--- src/rtl/alu_issue_scheduler_if.sv ---
// alu_issue_scheduler_if: RS request bundle and CDB result port of the ALU issue scheduler
interface alu_issue_scheduler_if #(
  parameter int NUM_RS = 4,
  parameter int TAG_W  = 4
);
  logic [NUM_RS-1:0]            in_req;
  logic [NUM_RS-1:0][3:0]       in_alu_op;
  logic [NUM_RS-1:0][63:0]      in_val_a;
  logic [NUM_RS-1:0][63:0]      in_val_b;
  logic [NUM_RS-1:0][5:0]       in_alu_val_hw;
  logic [NUM_RS-1:0]            in_set_CC;
  logic [NUM_RS-1:0][3:0]       in_cond;
  logic [NUM_RS-1:0][3:0]       in_prev_nzcv;
  logic [NUM_RS-1:0][TAG_W-1:0] in_tag;
  logic                         in_flush;
  logic                         in_cdb_ready;
  logic [NUM_RS-1:0]            out_grant;
  logic                         out_valid;
  logic [63:0]                  out_value;
  logic [3:0]                   out_nzcv;
  logic                         out_set_CC;
  logic                         out_cond_val;
  logic [TAG_W-1:0]             out_tag;
  modport master (
    output in_req, in_alu_op, in_val_a, in_val_b, in_alu_val_hw, in_set_CC,
           in_cond, in_prev_nzcv, in_tag, in_flush, in_cdb_ready,
    input  out_grant, out_valid, out_value, out_nzcv, out_set_CC, out_cond_val, out_tag
  );
  modport slave (
    input  in_req, in_alu_op, in_val_a, in_val_b, in_alu_val_hw, in_set_CC,
           in_cond, in_prev_nzcv, in_tag, in_flush, in_cdb_ready,
    output out_grant, out_valid, out_value, out_nzcv, out_set_CC, out_cond_val, out_tag
  );
endinterface

--- src/rtl/alu_issue_scheduler.sv ---
// alu_issue_scheduler: round-robin ALU issue from reservation stations into a one-entry CDB result register
module arithmetic_execute_unit (
  input  logic [3:0]  op,
  input  logic [63:0] a,
  input  logic [63:0] b,
  input  logic [5:0]  hw,
  input  logic        set_cc,
  input  logic [3:0]  cond,
  input  logic [3:0]  prev_nzcv,
  output logic [63:0] value,
  output logic [3:0]  nzcv,
  output logic        cond_val,
  output logic        fu_done
);
  typedef enum logic [3:0] {PLUS, MINUS, AND, ORR, EOR, LSL, LSR, ASR, MOVZ} alu_op_t;
  alu_op_t     alu_op;
  logic        arith;
  logic [63:0] b_eff;
  logic [63:0] asr_v;
  logic [64:0] sum;
  logic        c;
  logic        v;
  logic [7:0]  cond_tbl;
  always_comb begin
    alu_op   = alu_op_t'(op);
    arith    = alu_op == PLUS || alu_op == MINUS;
    b_eff    = alu_op == MINUS ? ~b : b;
    sum      = {1'b0, a} + {1'b0, b_eff} + {64'b0, alu_op == MINUS};
    asr_v    = $signed(a) >>> hw;
    value    = arith           ? sum[63:0] :
               alu_op == AND   ? a & b :
               alu_op == ORR   ? a | b :
               alu_op == EOR   ? a ^ b :
               alu_op == LSL   ? a << hw :
               alu_op == LSR   ? a >> hw :
               alu_op == ASR   ? asr_v :
                                 {48'b0, b[15:0]} << {hw[1:0], 4'b0};
    fu_done  = op <= MOVZ;
    c        = arith ? sum[64] : prev_nzcv[1];
    v        = arith ? (a[63] == b_eff[63]) && (value[63] != a[63]) : prev_nzcv[0];
    nzcv     = set_cc ? {value[63], value == 64'b0, c, v} : prev_nzcv;
    // cond[3:1] selects the base test on the incoming flags, cond[0] inverts it (except AL/NV)
    cond_tbl = {1'b1,
                !prev_nzcv[2] && (prev_nzcv[3] == prev_nzcv[0]),
                prev_nzcv[3] == prev_nzcv[0],
                prev_nzcv[1] && !prev_nzcv[2],
                prev_nzcv[0], prev_nzcv[3], prev_nzcv[1], prev_nzcv[2]};
    cond_val = cond_tbl[cond[3:1]] ^ (cond[0] && cond[3:1] != 3'd7);
  end
endmodule

module alu_issue_scheduler #(
  parameter int NUM_RS = 4,
  parameter int TAG_W  = 4
) (
  input logic clk,
  input logic rst,
  alu_issue_scheduler_if.slave bus
);
  localparam int PW = $clog2(NUM_RS);
  logic [PW-1:0] rr_ptr;
  logic [PW-1:0] cand;
  logic [PW-1:0] idx;
  logic          found;
  logic          issue;
  logic [63:0]   eu_value;
  logic [3:0]    eu_nzcv;
  logic          eu_cond_val;
  logic          fu_done;
  always_comb begin
    found = 1'b0;
    cand  = rr_ptr;
    idx   = '0;
    // scan farthest-first so the slot nearest rr_ptr wins
    for (int i = NUM_RS - 1; i >= 0; i--) begin
      idx = PW'((int'(rr_ptr) + i) % NUM_RS);
      if (bus.in_req[idx]) begin
        found = 1'b1;
        cand  = idx;
      end
    end
    issue         = found && (!bus.out_valid || bus.in_cdb_ready) && !bus.in_flush && rst;
    bus.out_grant = issue ? NUM_RS'(1) << cand : '0;
  end
  arithmetic_execute_unit u_aeu (
    .op        (bus.in_alu_op[cand]),
    .a         (bus.in_val_a[cand]),
    .b         (bus.in_val_b[cand]),
    .hw        (bus.in_alu_val_hw[cand]),
    .set_cc    (bus.in_set_CC[cand]),
    .cond      (bus.in_cond[cand]),
    .prev_nzcv (bus.in_prev_nzcv[cand]),
    .value     (eu_value),
    .nzcv      (eu_nzcv),
    .cond_val  (eu_cond_val),
    .fu_done   (fu_done)
  );
  always_ff @(posedge clk) begin
    if (!rst) begin
      bus.out_valid    <= 1'b0;
      bus.out_value    <= '0;
      bus.out_nzcv     <= '0;
      bus.out_set_CC   <= 1'b0;
      bus.out_cond_val <= 1'b0;
      bus.out_tag      <= '0;
      rr_ptr           <= '0;
    end else if (issue) begin
      assert (fu_done);
      bus.out_valid    <= 1'b1;
      bus.out_value    <= eu_value;
      bus.out_nzcv     <= eu_nzcv;
      bus.out_set_CC   <= bus.in_set_CC[cand];
      bus.out_cond_val <= eu_cond_val;
      bus.out_tag      <= bus.in_tag[cand];
      rr_ptr           <= cand == PW'(NUM_RS - 1) ? '0 : cand + 1'b1;
    end else if (bus.in_flush || bus.in_cdb_ready) begin
      bus.out_valid <= 1'b0;
    end
  end
endmodule

--- src/flat_wrapper.sv ---
// flat-port wrapper written by rule: the top's interface ports become plain ports
module alu_issue_scheduler_flat 
#(
  parameter int NUM_RS = 4,
  parameter int TAG_W  = 4
)
  (clk, rst, bus_in_req, bus_in_alu_op, bus_in_val_a, bus_in_val_b, bus_in_alu_val_hw, bus_in_set_CC, bus_in_cond, bus_in_prev_nzcv, bus_in_tag, bus_in_flush, bus_in_cdb_ready, bus_out_grant, bus_out_valid, bus_out_value, bus_out_nzcv, bus_out_set_CC, bus_out_cond_val, bus_out_tag);
  alu_issue_scheduler_if #(.NUM_RS(NUM_RS), .TAG_W(TAG_W)) bus_i ();
  input logic clk;
  input logic rst;
  input wire logic [$bits(bus_i.in_req)-1:0] bus_in_req;
  input wire logic [$bits(bus_i.in_alu_op)-1:0] bus_in_alu_op;
  input wire logic [$bits(bus_i.in_val_a)-1:0] bus_in_val_a;
  input wire logic [$bits(bus_i.in_val_b)-1:0] bus_in_val_b;
  input wire logic [$bits(bus_i.in_alu_val_hw)-1:0] bus_in_alu_val_hw;
  input wire logic [$bits(bus_i.in_set_CC)-1:0] bus_in_set_CC;
  input wire logic [$bits(bus_i.in_cond)-1:0] bus_in_cond;
  input wire logic [$bits(bus_i.in_prev_nzcv)-1:0] bus_in_prev_nzcv;
  input wire logic [$bits(bus_i.in_tag)-1:0] bus_in_tag;
  input wire logic [$bits(bus_i.in_flush)-1:0] bus_in_flush;
  input wire logic [$bits(bus_i.in_cdb_ready)-1:0] bus_in_cdb_ready;
  output wire logic [$bits(bus_i.out_grant)-1:0] bus_out_grant;
  output wire logic [$bits(bus_i.out_valid)-1:0] bus_out_valid;
  output wire logic [$bits(bus_i.out_value)-1:0] bus_out_value;
  output wire logic [$bits(bus_i.out_nzcv)-1:0] bus_out_nzcv;
  output wire logic [$bits(bus_i.out_set_CC)-1:0] bus_out_set_CC;
  output wire logic [$bits(bus_i.out_cond_val)-1:0] bus_out_cond_val;
  output wire logic [$bits(bus_i.out_tag)-1:0] bus_out_tag;
  assign bus_i.in_req = bus_in_req;
  assign bus_i.in_alu_op = bus_in_alu_op;
  assign bus_i.in_val_a = bus_in_val_a;
  assign bus_i.in_val_b = bus_in_val_b;
  assign bus_i.in_alu_val_hw = bus_in_alu_val_hw;
  assign bus_i.in_set_CC = bus_in_set_CC;
  assign bus_i.in_cond = bus_in_cond;
  assign bus_i.in_prev_nzcv = bus_in_prev_nzcv;
  assign bus_i.in_tag = bus_in_tag;
  assign bus_i.in_flush = bus_in_flush;
  assign bus_i.in_cdb_ready = bus_in_cdb_ready;
  assign bus_out_grant = bus_i.out_grant;
  assign bus_out_valid = bus_i.out_valid;
  assign bus_out_value = bus_i.out_value;
  assign bus_out_nzcv = bus_i.out_nzcv;
  assign bus_out_set_CC = bus_i.out_set_CC;
  assign bus_out_cond_val = bus_i.out_cond_val;
  assign bus_out_tag = bus_i.out_tag;
  alu_issue_scheduler #(.NUM_RS(NUM_RS), .TAG_W(TAG_W)) u_core (.clk(clk), .rst(rst), .bus(bus_i));
endmodule
--- config.mk ---
export PLATFORM = asap7
export DESIGN_NAME = alu_issue_scheduler_flat
export DESIGN_NICKNAME = d
export VERILOG_FILES = /design/src/rtl/alu_issue_scheduler_if.sv /design/src/rtl/alu_issue_scheduler.sv /design/src/flat_wrapper.sv
export SDC_FILE = /design/constraint.sdc
export NUM_CORES = 2
export LEC_CHECK = 0
export BUFFER_PORTS_ARGS = -buffer_cell BUFx4_ASAP7_75t_R
export CORE_ASPECT_RATIO = 0.9
export CORE_MARGIN = 0.75
export CORE_UTILIZATION = 55
export CORNER = TC
export DETAILED_ROUTE_END_ITERATION = 10
export PLACE_DENSITY_LB_ADDON = 0.25
export SLEW_MARGIN = 25
export SYNTH_ARGS = -nofsm -noshare
export SYNTH_HDL_FRONTEND = slang
export SYNTH_SLANG_ARGS = --single-unit
--- constraint.sdc ---
# times in ps, capacitances in fF
create_clock -name clk -period 1120 [get_ports clk]
set_clock_uncertainty 15 [all_clocks]
set_input_delay 0 -clock clk [delete_from_list [all_inputs] [get_ports clk]]
set_output_delay 0 -clock clk [all_outputs]
set_load 1 [all_outputs]
--- asap7_excerpts/config.mk ---
# Some lines of asap7/config.mk
# The design's config.mk overrides what is set with ?=.
export DONT_USE_CELLS          = *x1p*_ASAP7* *xp*_ASAP7*
export DONT_USE_CELLS          += SDF* ICG*
export IO_PLACER_H             ?= M4
export IO_PLACER_V             ?= M5
export MIN_ROUTING_LAYER       ?= M2
export MIN_CLK_ROUTING_LAYER   ?= M4
export MAX_ROUTING_LAYER       ?= M7
--- asap7_excerpts/tech.lef ---
# Some lines of asap7/lef/asap7_tech_1x_201209.lef
LAYER M2
  TYPE ROUTING ;
  DIRECTION HORIZONTAL ;
  WIDTH 0.018 ;
  PITCH 0.045 0.036 ;
END M2
LAYER M3
  TYPE ROUTING ;
  DIRECTION VERTICAL ;
  PITCH 0.036 ;
  WIDTH 0.018 ;
END M3
LAYER M4
  TYPE ROUTING ;
  DIRECTION HORIZONTAL ;
  PITCH 0.048 ;
  WIDTH 0.024 ;
END M4
LAYER M5
  TYPE ROUTING ;
  DIRECTION VERTICAL ;
  PITCH 0.048 ;
  WIDTH 0.024 ;
END M5
LAYER M6
  TYPE ROUTING ;
  DIRECTION HORIZONTAL ;
  PITCH 0.064 ;
  WIDTH 0.032 ;
END M6
LAYER M7
  TYPE ROUTING ;
  DIRECTION VERTICAL ;
  PITCH 0.064 ;
  WIDTH 0.032 ;
  TYPE ROUTING ;
  DIRECTION VERTICAL ;
END M7
# Some lines of asap7/lef/asap7sc7p5t_28_R_1x_220121a.lef
SITE asap7sc7p5t
  CLASS CORE ;
  SIZE 0.054 BY 0.270 ;
END asap7sc7p5t
--- asap7_excerpts/setRC.tcl ---
# Some lines of asap7/setRC.tcl
# kohm/um and fF/um, for estimates until the routed wires are extracted.
set_layer_rc -layer M2 -resistance 4.62311E-02 -capacitance 1.84542E-01
set_layer_rc -layer M3 -resistance 3.63251E-02 -capacitance 1.53955E-01
set_layer_rc -layer M4 -resistance 2.03083E-02 -capacitance 1.89434E-01
set_layer_rc -layer M5 -resistance 1.93005E-02 -capacitance 1.71593E-01
set_layer_rc -layer M6 -resistance 1.18619E-02 -capacitance 1.76146E-01
set_layer_rc -layer M7 -resistance 1.25311E-02 -capacitance 1.47030E-01
set_wire_rc -signal -resistance 3.23151E-02 -capacitance 1.73323E-01
set_wire_rc -clock -resistance 5.13971E-02 -capacitance 1.44549E-01
--- asap7_excerpts/cells.lib ---
/* Parts of the Liberty data used for synthesis and timing (excerpt, values as in the source).
   Cells: for some kinds of gate, the type with the most total area after synthesis. Some cells of
   the worst setup path after layout are included. Some of that path's arcs have their delay table,
   with only the index points near the path's slews and loads. Where several tables fit an arc's
   edges, the slowest sets its delay; tables that set no delay on this path are left out. Units and
   nominal conditions, the same in each file, are given once. Other cells, attributes and tables are
   omitted. */
/* asap7/lib/NLDM/asap7sc7p5t_AO_RVT_TT_nldm_211120.lib.gz */
library (asap7sc7p5t_AO_RVT_TT_nldm_211120) {
  delay_model : table_lookup;
  capacitive_load_unit (1,ff);
  leakage_power_unit : "1pW";
  time_unit : "1ps";
  voltage_unit : "1V";
  input_threshold_pct_fall : 50;
  input_threshold_pct_rise : 50;
  nom_temperature : 25;
  nom_voltage : 0.7;
  output_threshold_pct_fall : 50;
  output_threshold_pct_rise : 50;
  slew_lower_threshold_pct_fall : 10;
  slew_lower_threshold_pct_rise : 10;
  slew_upper_threshold_pct_fall : 90;
  slew_upper_threshold_pct_rise : 90;
  operating_conditions (PVT_0P7V_25C) {
    process : 1;
    temperature : 25;
    voltage : 0.7;
  }
  lu_table_template (delay_template_7x7_x1) {
    variable_1 : input_net_transition;
    variable_2 : total_output_net_capacitance;
  }
  cell (AO21x1_ASAP7_75t_R) {
    area : 0.08748;
    leakage_power () {
      value : 121.333;
    }
    pin (Y) {
      direction : output;
      function : "(A1 * A2) + (B)";
      max_capacitance : 46.08;
    }
    pin (A1) {
      direction : input;
      capacitance : 0.556025;
    }
    pin (A2) {
      direction : input;
      capacitance : 0.57002;
    }
    pin (B) {
      direction : input;
      capacitance : 0.570737;
    }
  }
  cell (AO32x1_ASAP7_75t_R) {
    area : 0.11664;
    pin (Y) {
      direction : output;
      function : "(A1 * A2 * A3) + (B1 * B2)";
      max_capacitance : 46.08;
      timing () {
        related_pin : "A2";
        timing_sense : positive_unate;
        timing_type : combinational;
        when : "(A1 * A3 * B1 * !B2)";
        cell_fall (delay_template_7x7_x1) {
          index_1 ("5, 10");
          index_2 ("0.72, 1.44");
          values ( \
            "27.9101, 31.3193", \
            "29.265, 32.6726" \
          );
        }
      }
    }
    pin (A1) {
      direction : input;
      capacitance : 0.502399;
    }
    pin (A2) {
      direction : input;
      capacitance : 0.416872;
    }
    pin (A3) {
      direction : input;
      capacitance : 0.465327;
    }
    pin (B1) {
      direction : input;
      capacitance : 0.443051;
    }
    pin (B2) {
      direction : input;
      capacitance : 0.401133;
    }
  }
}
/* asap7/lib/NLDM/asap7sc7p5t_INVBUF_RVT_TT_nldm_220122.lib.gz */
library (asap7sc7p5t_INVBUF_RVT_TT_nldm_211120) {
  lu_table_template (delay_template_7x7_x1) {
    variable_1 : input_net_transition;
    variable_2 : total_output_net_capacitance;
  }
  cell (BUFx10_ASAP7_75t_R) {
    area : 0.20412;
    pin (Y) {
      direction : output;
      function : "A";
      max_capacitance : 368.64;
      timing () {
        related_pin : "A";
        timing_sense : positive_unate;
        timing_type : combinational;
        cell_fall (delay_template_7x7_x1) {
          index_1 ("20, 40");
          index_2 ("46.08, 92.16, 184.32");
          values ( \
            "43.5095, 59.3371, 90.3602", \
            "50.4936, 66.3514, 97.2964" \
          );
        }
      }
    }
    pin (A) {
      direction : input;
      capacitance : 1.20694;
    }
  }
  cell (BUFx2_ASAP7_75t_R) {
    area : 0.0729;
    leakage_power () {
      value : 136.426;
    }
    pin (Y) {
      direction : output;
      function : "A";
      max_capacitance : 92.16;
    }
    pin (A) {
      direction : input;
      capacitance : 0.534279;
    }
  }
}
/* asap7/lib/NLDM/asap7sc7p5t_OA_RVT_TT_nldm_211120.lib.gz */
library (asap7sc7p5t_OA_RVT_TT_nldm_211120) {
  lu_table_template (delay_template_7x7_x1) {
    variable_1 : input_net_transition;
    variable_2 : total_output_net_capacitance;
  }
  cell (OA21x2_ASAP7_75t_R) {
    area : 0.10206;
    leakage_power () {
      value : 177.822;
    }
    pin (Y) {
      direction : output;
      function : "(A1 * B) + (A2 * B)";
      max_capacitance : 92.16;
    }
    pin (A1) {
      direction : input;
      capacitance : 0.554684;
    }
    pin (A2) {
      direction : input;
      capacitance : 0.584891;
    }
    pin (B) {
      direction : input;
      capacitance : 0.572654;
    }
  }
  cell (OA22x2_ASAP7_75t_R) {
    area : 0.1458;
    pin (Y) {
      direction : output;
      function : "(A1 * B1) + (A1 * B2) + (A2 * B1) + (A2 * B2)";
      max_capacitance : 92.16;
      timing () {
        related_pin : "B1";
        timing_sense : positive_unate;
        timing_type : combinational;
        when : "(A1 * !A2 * !B2)";
        cell_rise (delay_template_7x7_x1) {
          index_1 ("5, 10, 20");
          index_2 ("1.44, 2.88");
          values ( \
            "22.3746, 26.0762", \
            "23.6487, 27.34", \
            "26.0565, 29.7391" \
          );
        }
      }
    }
    pin (A1) {
      direction : input;
      capacitance : 0.547235;
    }
    pin (A2) {
      direction : input;
      capacitance : 0.585863;
    }
    pin (B1) {
      direction : input;
      capacitance : 0.500152;
    }
    pin (B2) {
      direction : input;
      capacitance : 0.554659;
    }
  }
}
/* asap7/lib/NLDM/asap7sc7p5t_SIMPLE_RVT_TT_nldm_211120.lib.gz */
library (asap7sc7p5t_SIMPLE_RVT_TT_nldm_211120) {
  lu_table_template (delay_template_7x7_x1) {
    variable_1 : input_net_transition;
    variable_2 : total_output_net_capacitance;
  }
  cell (AND3x1_ASAP7_75t_R) {
    area : 0.08748;
    leakage_power () {
      value : 100.76;
    }
    pin (Y) {
      direction : output;
      function : "(A * B * C)";
      max_capacitance : 46.08;
    }
    pin (A) {
      direction : input;
      capacitance : 0.589755;
    }
    pin (B) {
      direction : input;
      capacitance : 0.553015;
    }
    pin (C) {
      direction : input;
      capacitance : 0.55229;
    }
  }
  cell (AND5x1_ASAP7_75t_R) {
    area : 0.11664;
    pin (Y) {
      direction : output;
      function : "(A * B * C * D * E)";
      max_capacitance : 368.64;
      timing () {
        related_pin : "B";
        timing_sense : positive_unate;
        timing_type : combinational;
        cell_rise (delay_template_7x7_x1) {
          index_1 ("10, 20");
          index_2 ("5.76, 11.52, 23.04");
          values ( \
            "58.3083, 81.8358, 127.496", \
            "60.5569, 84.0896, 129.775" \
          );
        }
      }
    }
    pin (A) {
      direction : input;
      capacitance : 0.515454;
    }
    pin (B) {
      direction : input;
      capacitance : 0.467662;
    }
    pin (C) {
      direction : input;
      capacitance : 0.466734;
    }
    pin (D) {
      direction : input;
      capacitance : 0.468173;
    }
    pin (E) {
      direction : input;
      capacitance : 0.505024;
    }
  }
  cell (NAND2x2_ASAP7_75t_R) {
    area : 0.1458;
    pin (Y) {
      direction : output;
      function : "(!A) + (!B)";
      max_capacitance : 92.16;
      timing () {
        related_pin : "B";
        timing_sense : negative_unate;
        timing_type : combinational;
        cell_fall (delay_template_7x7_x1) {
          index_1 ("80, 160, 320");
          index_2 ("1.44, 2.88, 5.76");
          values ( \
            "16.1875, 21.5632, 30.1308", \
            "19.5109, 26.8865, 38.7054", \
            "21.7025, 32.0302, 47.9906" \
          );
        }
      }
    }
    pin (A) {
      direction : input;
      capacitance : 1.92205;
    }
    pin (B) {
      direction : input;
      capacitance : 2.03952;
    }
  }
  cell (XNOR2x2_ASAP7_75t_R) {
    area : 0.16038;
    pin (Y) {
      direction : output;
      function : "(A * B) + (!A * !B)";
      max_capacitance : 92.16;
      timing () {
        related_pin : "A";
        timing_sense : positive_unate;
        timing_type : combinational;
        when : "B";
        cell_fall (delay_template_7x7_x1) {
          index_1 ("80, 160, 320");
          index_2 ("2.88, 5.76");
          values ( \
            "47.0926, 53.1967", \
            "58.311, 64.7833", \
            "74.4892, 81.5159" \
          );
        }
      }
    }
    pin (A) {
      direction : input;
      capacitance : 0.972655;
    }
    pin (B) {
      direction : input;
      capacitance : 0.940348;
    }
  }
}
### The excerpt's cells in the synthesized netlist

Cells by type:

| cell | count | area (µm²) |
|---|---|---|
| OA21x2 | 535 | 54.602 |
| AO21x1 | 418 | 36.567 |
| BUFx2 | 453 | 33.024 |
| AND3x1 | 333 | 29.131 |
| XNOR2x2 | 127 | 20.368 |
| AO32x1 | 117 | 13.647 |
| OA22x2 | 53 | 7.727 |
| AND5x1 | 12 | 1.400 |
| NAND2x2 | 1 | 0.146 |
| other types (41) | 2981 | 357.181 |
| all cells | 5030 | 553.792 |

### Cell delays on the worst setup path of the routed design

Extracted parasitics: loads include the wires, and delays are computed at the effective capacitance, not at the whole load.

| launch | value |
|---|---|
| path type | reg-to-reg |
| launch clock arrival | 65.5 ps |

Arc by arc:

| cell | timing arc | edge in and out | wire delay to the input (ps) | input transition (ps) | load (fF) | arc delay (ps) |
|---|---|---|---|---|---|---|
| DFFHQNx1 | CLK->QN | rise->rise | 0.0 | 24.6 | 5.43 | 77.5 |
| AO22x1 | B2->Y | rise->rise | 0.3 | 59.7 | 1.84 | 39.1 |
| NAND2x1 | B->Y | rise->fall | 0.2 | 23.1 | 2.42 | 17.0 |
| BUFx10 | A->Y | fall->fall | 0.2 | 23.9 | 67.27 | 36.5 |
| NAND2x1 | A->Y | fall->rise | 2.0 | 56.8 | 15.04 | 84.6 |
| AOI211x1 | A2->Y | rise->fall | 1.3 | 149.0 | 4.09 | 74.9 |
| AOI211x1 | B->Y | fall->rise | 0.4 | 89.9 | 3.74 | 49.4 |
| BUFx6f | A->Y | rise->rise | 0.9 | 69.4 | 53.44 | 49.5 |
| NAND2x2 | B->Y | rise->fall | 10.5 | 97.6 | 1.95 | 18.9 |
| BUFx10 | A->Y | fall->fall | 0.1 | 25.2 | 92.18 | 37.0 |
| XNOR2x2 | A->Y | fall->fall | 78.4 | 252.1 | 5.06 | 72.6 |
| OR4x1 | A->Y | fall->fall | 0.5 | 29.7 | 5.15 | 56.3 |
| OR4x1 | D->Y | fall->fall | 1.3 | 46.5 | 2.25 | 51.4 |
| AO21x1 | B->Y | fall->fall | 0.3 | 25.6 | 0.57 | 25.2 |
| AO32x1 | A2->Y | fall->fall | 0.1 | 9.0 | 0.64 | 28.6 |
| OA21x2 | B->Y | fall->fall | 0.0 | 11.3 | 3.09 | 22.2 |
| XNOR2x2 | B->Y | fall->rise | 0.7 | 17.7 | 0.67 | 30.3 |
| OA22x2 | B1->Y | rise->rise | 0.1 | 9.3 | 1.91 | 24.6 |
| AND4x1 | C->Y | rise->rise | 0.1 | 18.9 | 0.84 | 32.5 |
| AND4x1 | B->Y | rise->rise | 0.1 | 16.2 | 0.92 | 31.6 |
| AND4x1 | A->Y | rise->rise | 0.1 | 16.2 | 0.55 | 28.2 |
| AND5x1 | B->Y | rise->rise | 0.0 | 13.5 | 0.78 | 38.8 |
| OA21x2 | A2->Y | rise->rise | 0.1 | 17.5 | 0.62 | 22.2 |

| at the end point | value |
|---|---|
| arrival | 1111.8 ps |
| data required time | 1156.8 ps |
| slack | 45.0 ps |

==> metrics.cfg <==
[outcome]
status=complete, no violations

[layout]
nets=5980
fill_cells=5733
fin_util_pct=61.2
diodes=0
final_common_cell=BUFx4
syn_to_final_growth_pct=10.7
final_area_um2=613
drive_gt1_share_pct=49.6
final_cell_mix=BUFx4 (690), OA21x2 (535), AO21x1 (417)
final-instance-count-excl-fill=5650

[cts]
htree_levels=3
cts.sinks=77
cts_tree=built
clk_path_buf_depth=2
post_cts_resized=0
postCtsSetupRepairBufs=0
cts_root_buf=BUFx8
path_clk_slew_ps=25
cts_made_buffers=9
insertion_delay_ps=65

[floorplan]
ios=691
dieArea_um2=1100
start_util_pct=55.3
die_w_um=34.9
num_rows=111
core_um2=1000
die_y_um=31.6

[critical_path]
required_ps=1157
r2r_start=u_core.rr_ptr[0]
crit_type=register to register
crit_path_max_incr_delay_ps=85
critPathMostFrequentCell=AND4x1
crit-reg2reg-capture=u_core.bus.out_nzcv[2]
worstSetupStartpointType=register
reg2reg_depth=22
slowest_stage=NAND2x1
r2r_slack_ps=45
cp.arrival_ps=1112
cp_cell_sequence=AO22x1, NAND2x1, BUFx10, NAND2x1, AOI211x1, AOI211x1, BUFx6f, NAND2x2, BUFx10, XNOR2x2, OR4x1, OR4x1, AO21x1, AO32x1, OA21x2, XNOR2x2, OA22x2, AND4x1, AND4x1, AND4x1, AND5x1, OA21x2
cp_max_fo=96
critPathCaptureType=register

[routing]
wl_m3_um=10800
wl_per_cell_um=4.90
routed_via_density=11.4
wl_m4_um=7190
drt_iter0_markers=3210
routedLengthm2_um=6770
drt_wl_total_um=27700
ant_nets=0
drt_pre_antenna_iters=7
num_vias=64607
drc_errors=0
highest_layer=M7

[power]
p_per_area_nw_per_um2=4030
ir_drop_v=0.00166
p_total_mw=2.47
leakagePower_nw=519

[placement]
place_area_um2=606
post-place-ws_ps=112
place_inst=5599
port_buffers=690
hpwl_um=22700
place_congestion=0.865

[synth]
yosys_warnings=1
synthesis.area_um2=554
yosys_register_bits=77
synth.distinct_cells=50
syn_avg_cell_area_um2=0.110
synthCells=5030
yosys-top-cells-area=OA21x2 (9.9%), OA211x2 (8.2%), AO21x1 (6.6%)
synth_area_leader_cell=OA21x2
synth_top_area_share_pct=9.86
ys_seq_area_share_pct=4.05
syn_nets=5643

[sta]
finalCritPeriodShare_pct=96.0
final_max_slew_viol_count=0
fmaxAchievable_mhz=930
finalSetupViolations=0
final.min_clock_period_ps=1075
rsz0062_at_grt=false
whs_ps=17.2
fin_tns_setup_ps=0
worst_pin_slew_ps=281
timing.max_slew.rel_slack_pct=12.2
finalHoldViolations=0
layout_setup_ws_ps=45.0

[grt]
globalRoute.totalOverflow=0
grt_max_degree=127
first_global_vias=51791
grt_use_total_pct=28.3
grt_first_pass_wirelength_um=36600

[worst_hold_path]
whs_endpoint=u_core.bus.out_set_CC
hold_path_startpoint=bus_in_set_CC[0]
hold_depth=4
min_path_type=primary input to register

[run]
drv_cap=0

-- worst max-delay path by stage --
| stage | endpoint | startpoint | cells after the start | slack (ps) |
|---|---|---|---|---|
| after floorplan | u_core.bus.out_nzcv[2] | u_core.rr_ptr[1] | 27 | 151 |
| after global placement | u_core.bus.out_nzcv[2] | u_core.rr_ptr[0] | 21 | 130 |
| after detailed placement | u_core.bus.out_nzcv[2] | u_core.rr_ptr[0] | 22 | 112 |
| after CTS | u_core.bus.out_nzcv[2] | u_core.rr_ptr[0] | 22 | 111 |
| after global routing | u_core.bus.out_nzcv[2] | u_core.rr_ptr[0] | 22 | 45 |
| final | u_core.bus.out_nzcv[2] | u_core.rr_ptr[0] | 22 | 45 |
-- layout make-up --
type / count / area, µm² / share of cell area, %
Tap cell: 278 / 8.11 / 1.32
Timing Repair Buffer: 826 / 86.0 / 14.0
Inverter: 127 / 5.57 / 0.909
Sequential cell: 77 / 22.5 / 3.66
Multi-Input combinational cell: 4326 / 488 / 79.6
Clock buffer: 12 / 2.33 / 0.381
Clock inverter: 4 / 0.612 / 0.0999
-- routing by layer --
metal	vias to the layer above	track usage (%)
M3	9680	48.0
M2	31966	52.7
M1	20278	-
M5	456	12.7
M4	2200	26.4
M7	-	0
M6	27	1.99
-- flip-flops by register name, summed over array words and instances, names as in the netlist --
name                     count
u_core.bus.out_tag           4
u_core.bus.out_set_CC        1
u_core.bus.out_value        64
u_core.bus.out_cond_val      1
u_core.bus.out_valid         1
u_core.rr_ptr                2
u_core.bus.out_nzcv          4
-- worst max-delay path: cells and delay by family (launching register included) --
kind                   cells  cell delay, ps
flip-flops                 1              78
AND/OR/NAND/NOR            9             359
XOR/XNOR                   2             103
AO/OA/AOI/OAI              8             286
buffers and inverters      3             123
-- logic make-up after synthesis --
logic type	count (synthesis)	share of synthesized area (%)
adders and majority gates	57	1.36
and+or+nand+nor	1732	28.7
DFF	77	4.05
xor gates and xnor gates	148	4.30
buffers and inverters	627	7.84
AOI/OAI and AO/OA	2389	53.8
-- Yosys cell counts, drive strengths merged --
master / number
OA21: 535
BUF: 500
AO21: 420
OA211: 391
AND3: 333
NAND2: 317
OR3: 313
AND2: 230
OR2: 199
AO221: 175
AOI211: 166
XNOR2: 132
INV: 127
AO32: 117
NOR2: 117
AO211: 115
AOI21: 111
OAI21: 99
OR4: 79
DFFHQN: 77
AND4: 69
MAJ: 56
AO22: 54
NOR3: 53
OA22: 53
OAI22: 27
AOI22: 25
OA222: 25
OA33: 16
XOR2: 16
OA221: 13
AND5: 12
OA31: 12
AOI221: 11
AO222: 9
AO33: 8
AO31: 7
NAND3: 7
OR5: 3
FA: 1
-- power by group --
| part | switching, mW | internal (mW) | total [mW] |
|---|---|---|---|
| sequential | 0.00358 | 0.0924 | 0.0960 |
| clock | 0.0367 | 0.0437 | 0.0804 |
| combinational | 1.30 | 0.997 | 2.30 |
-- timing repair --
item | CTS | global route
endpoints found under the hold margin | 7 | 0
hold buffers | 30 | 0
endpoints found under the setup margin | 0 | 0
Note: power is estimated with default switching activity, not from simulation.
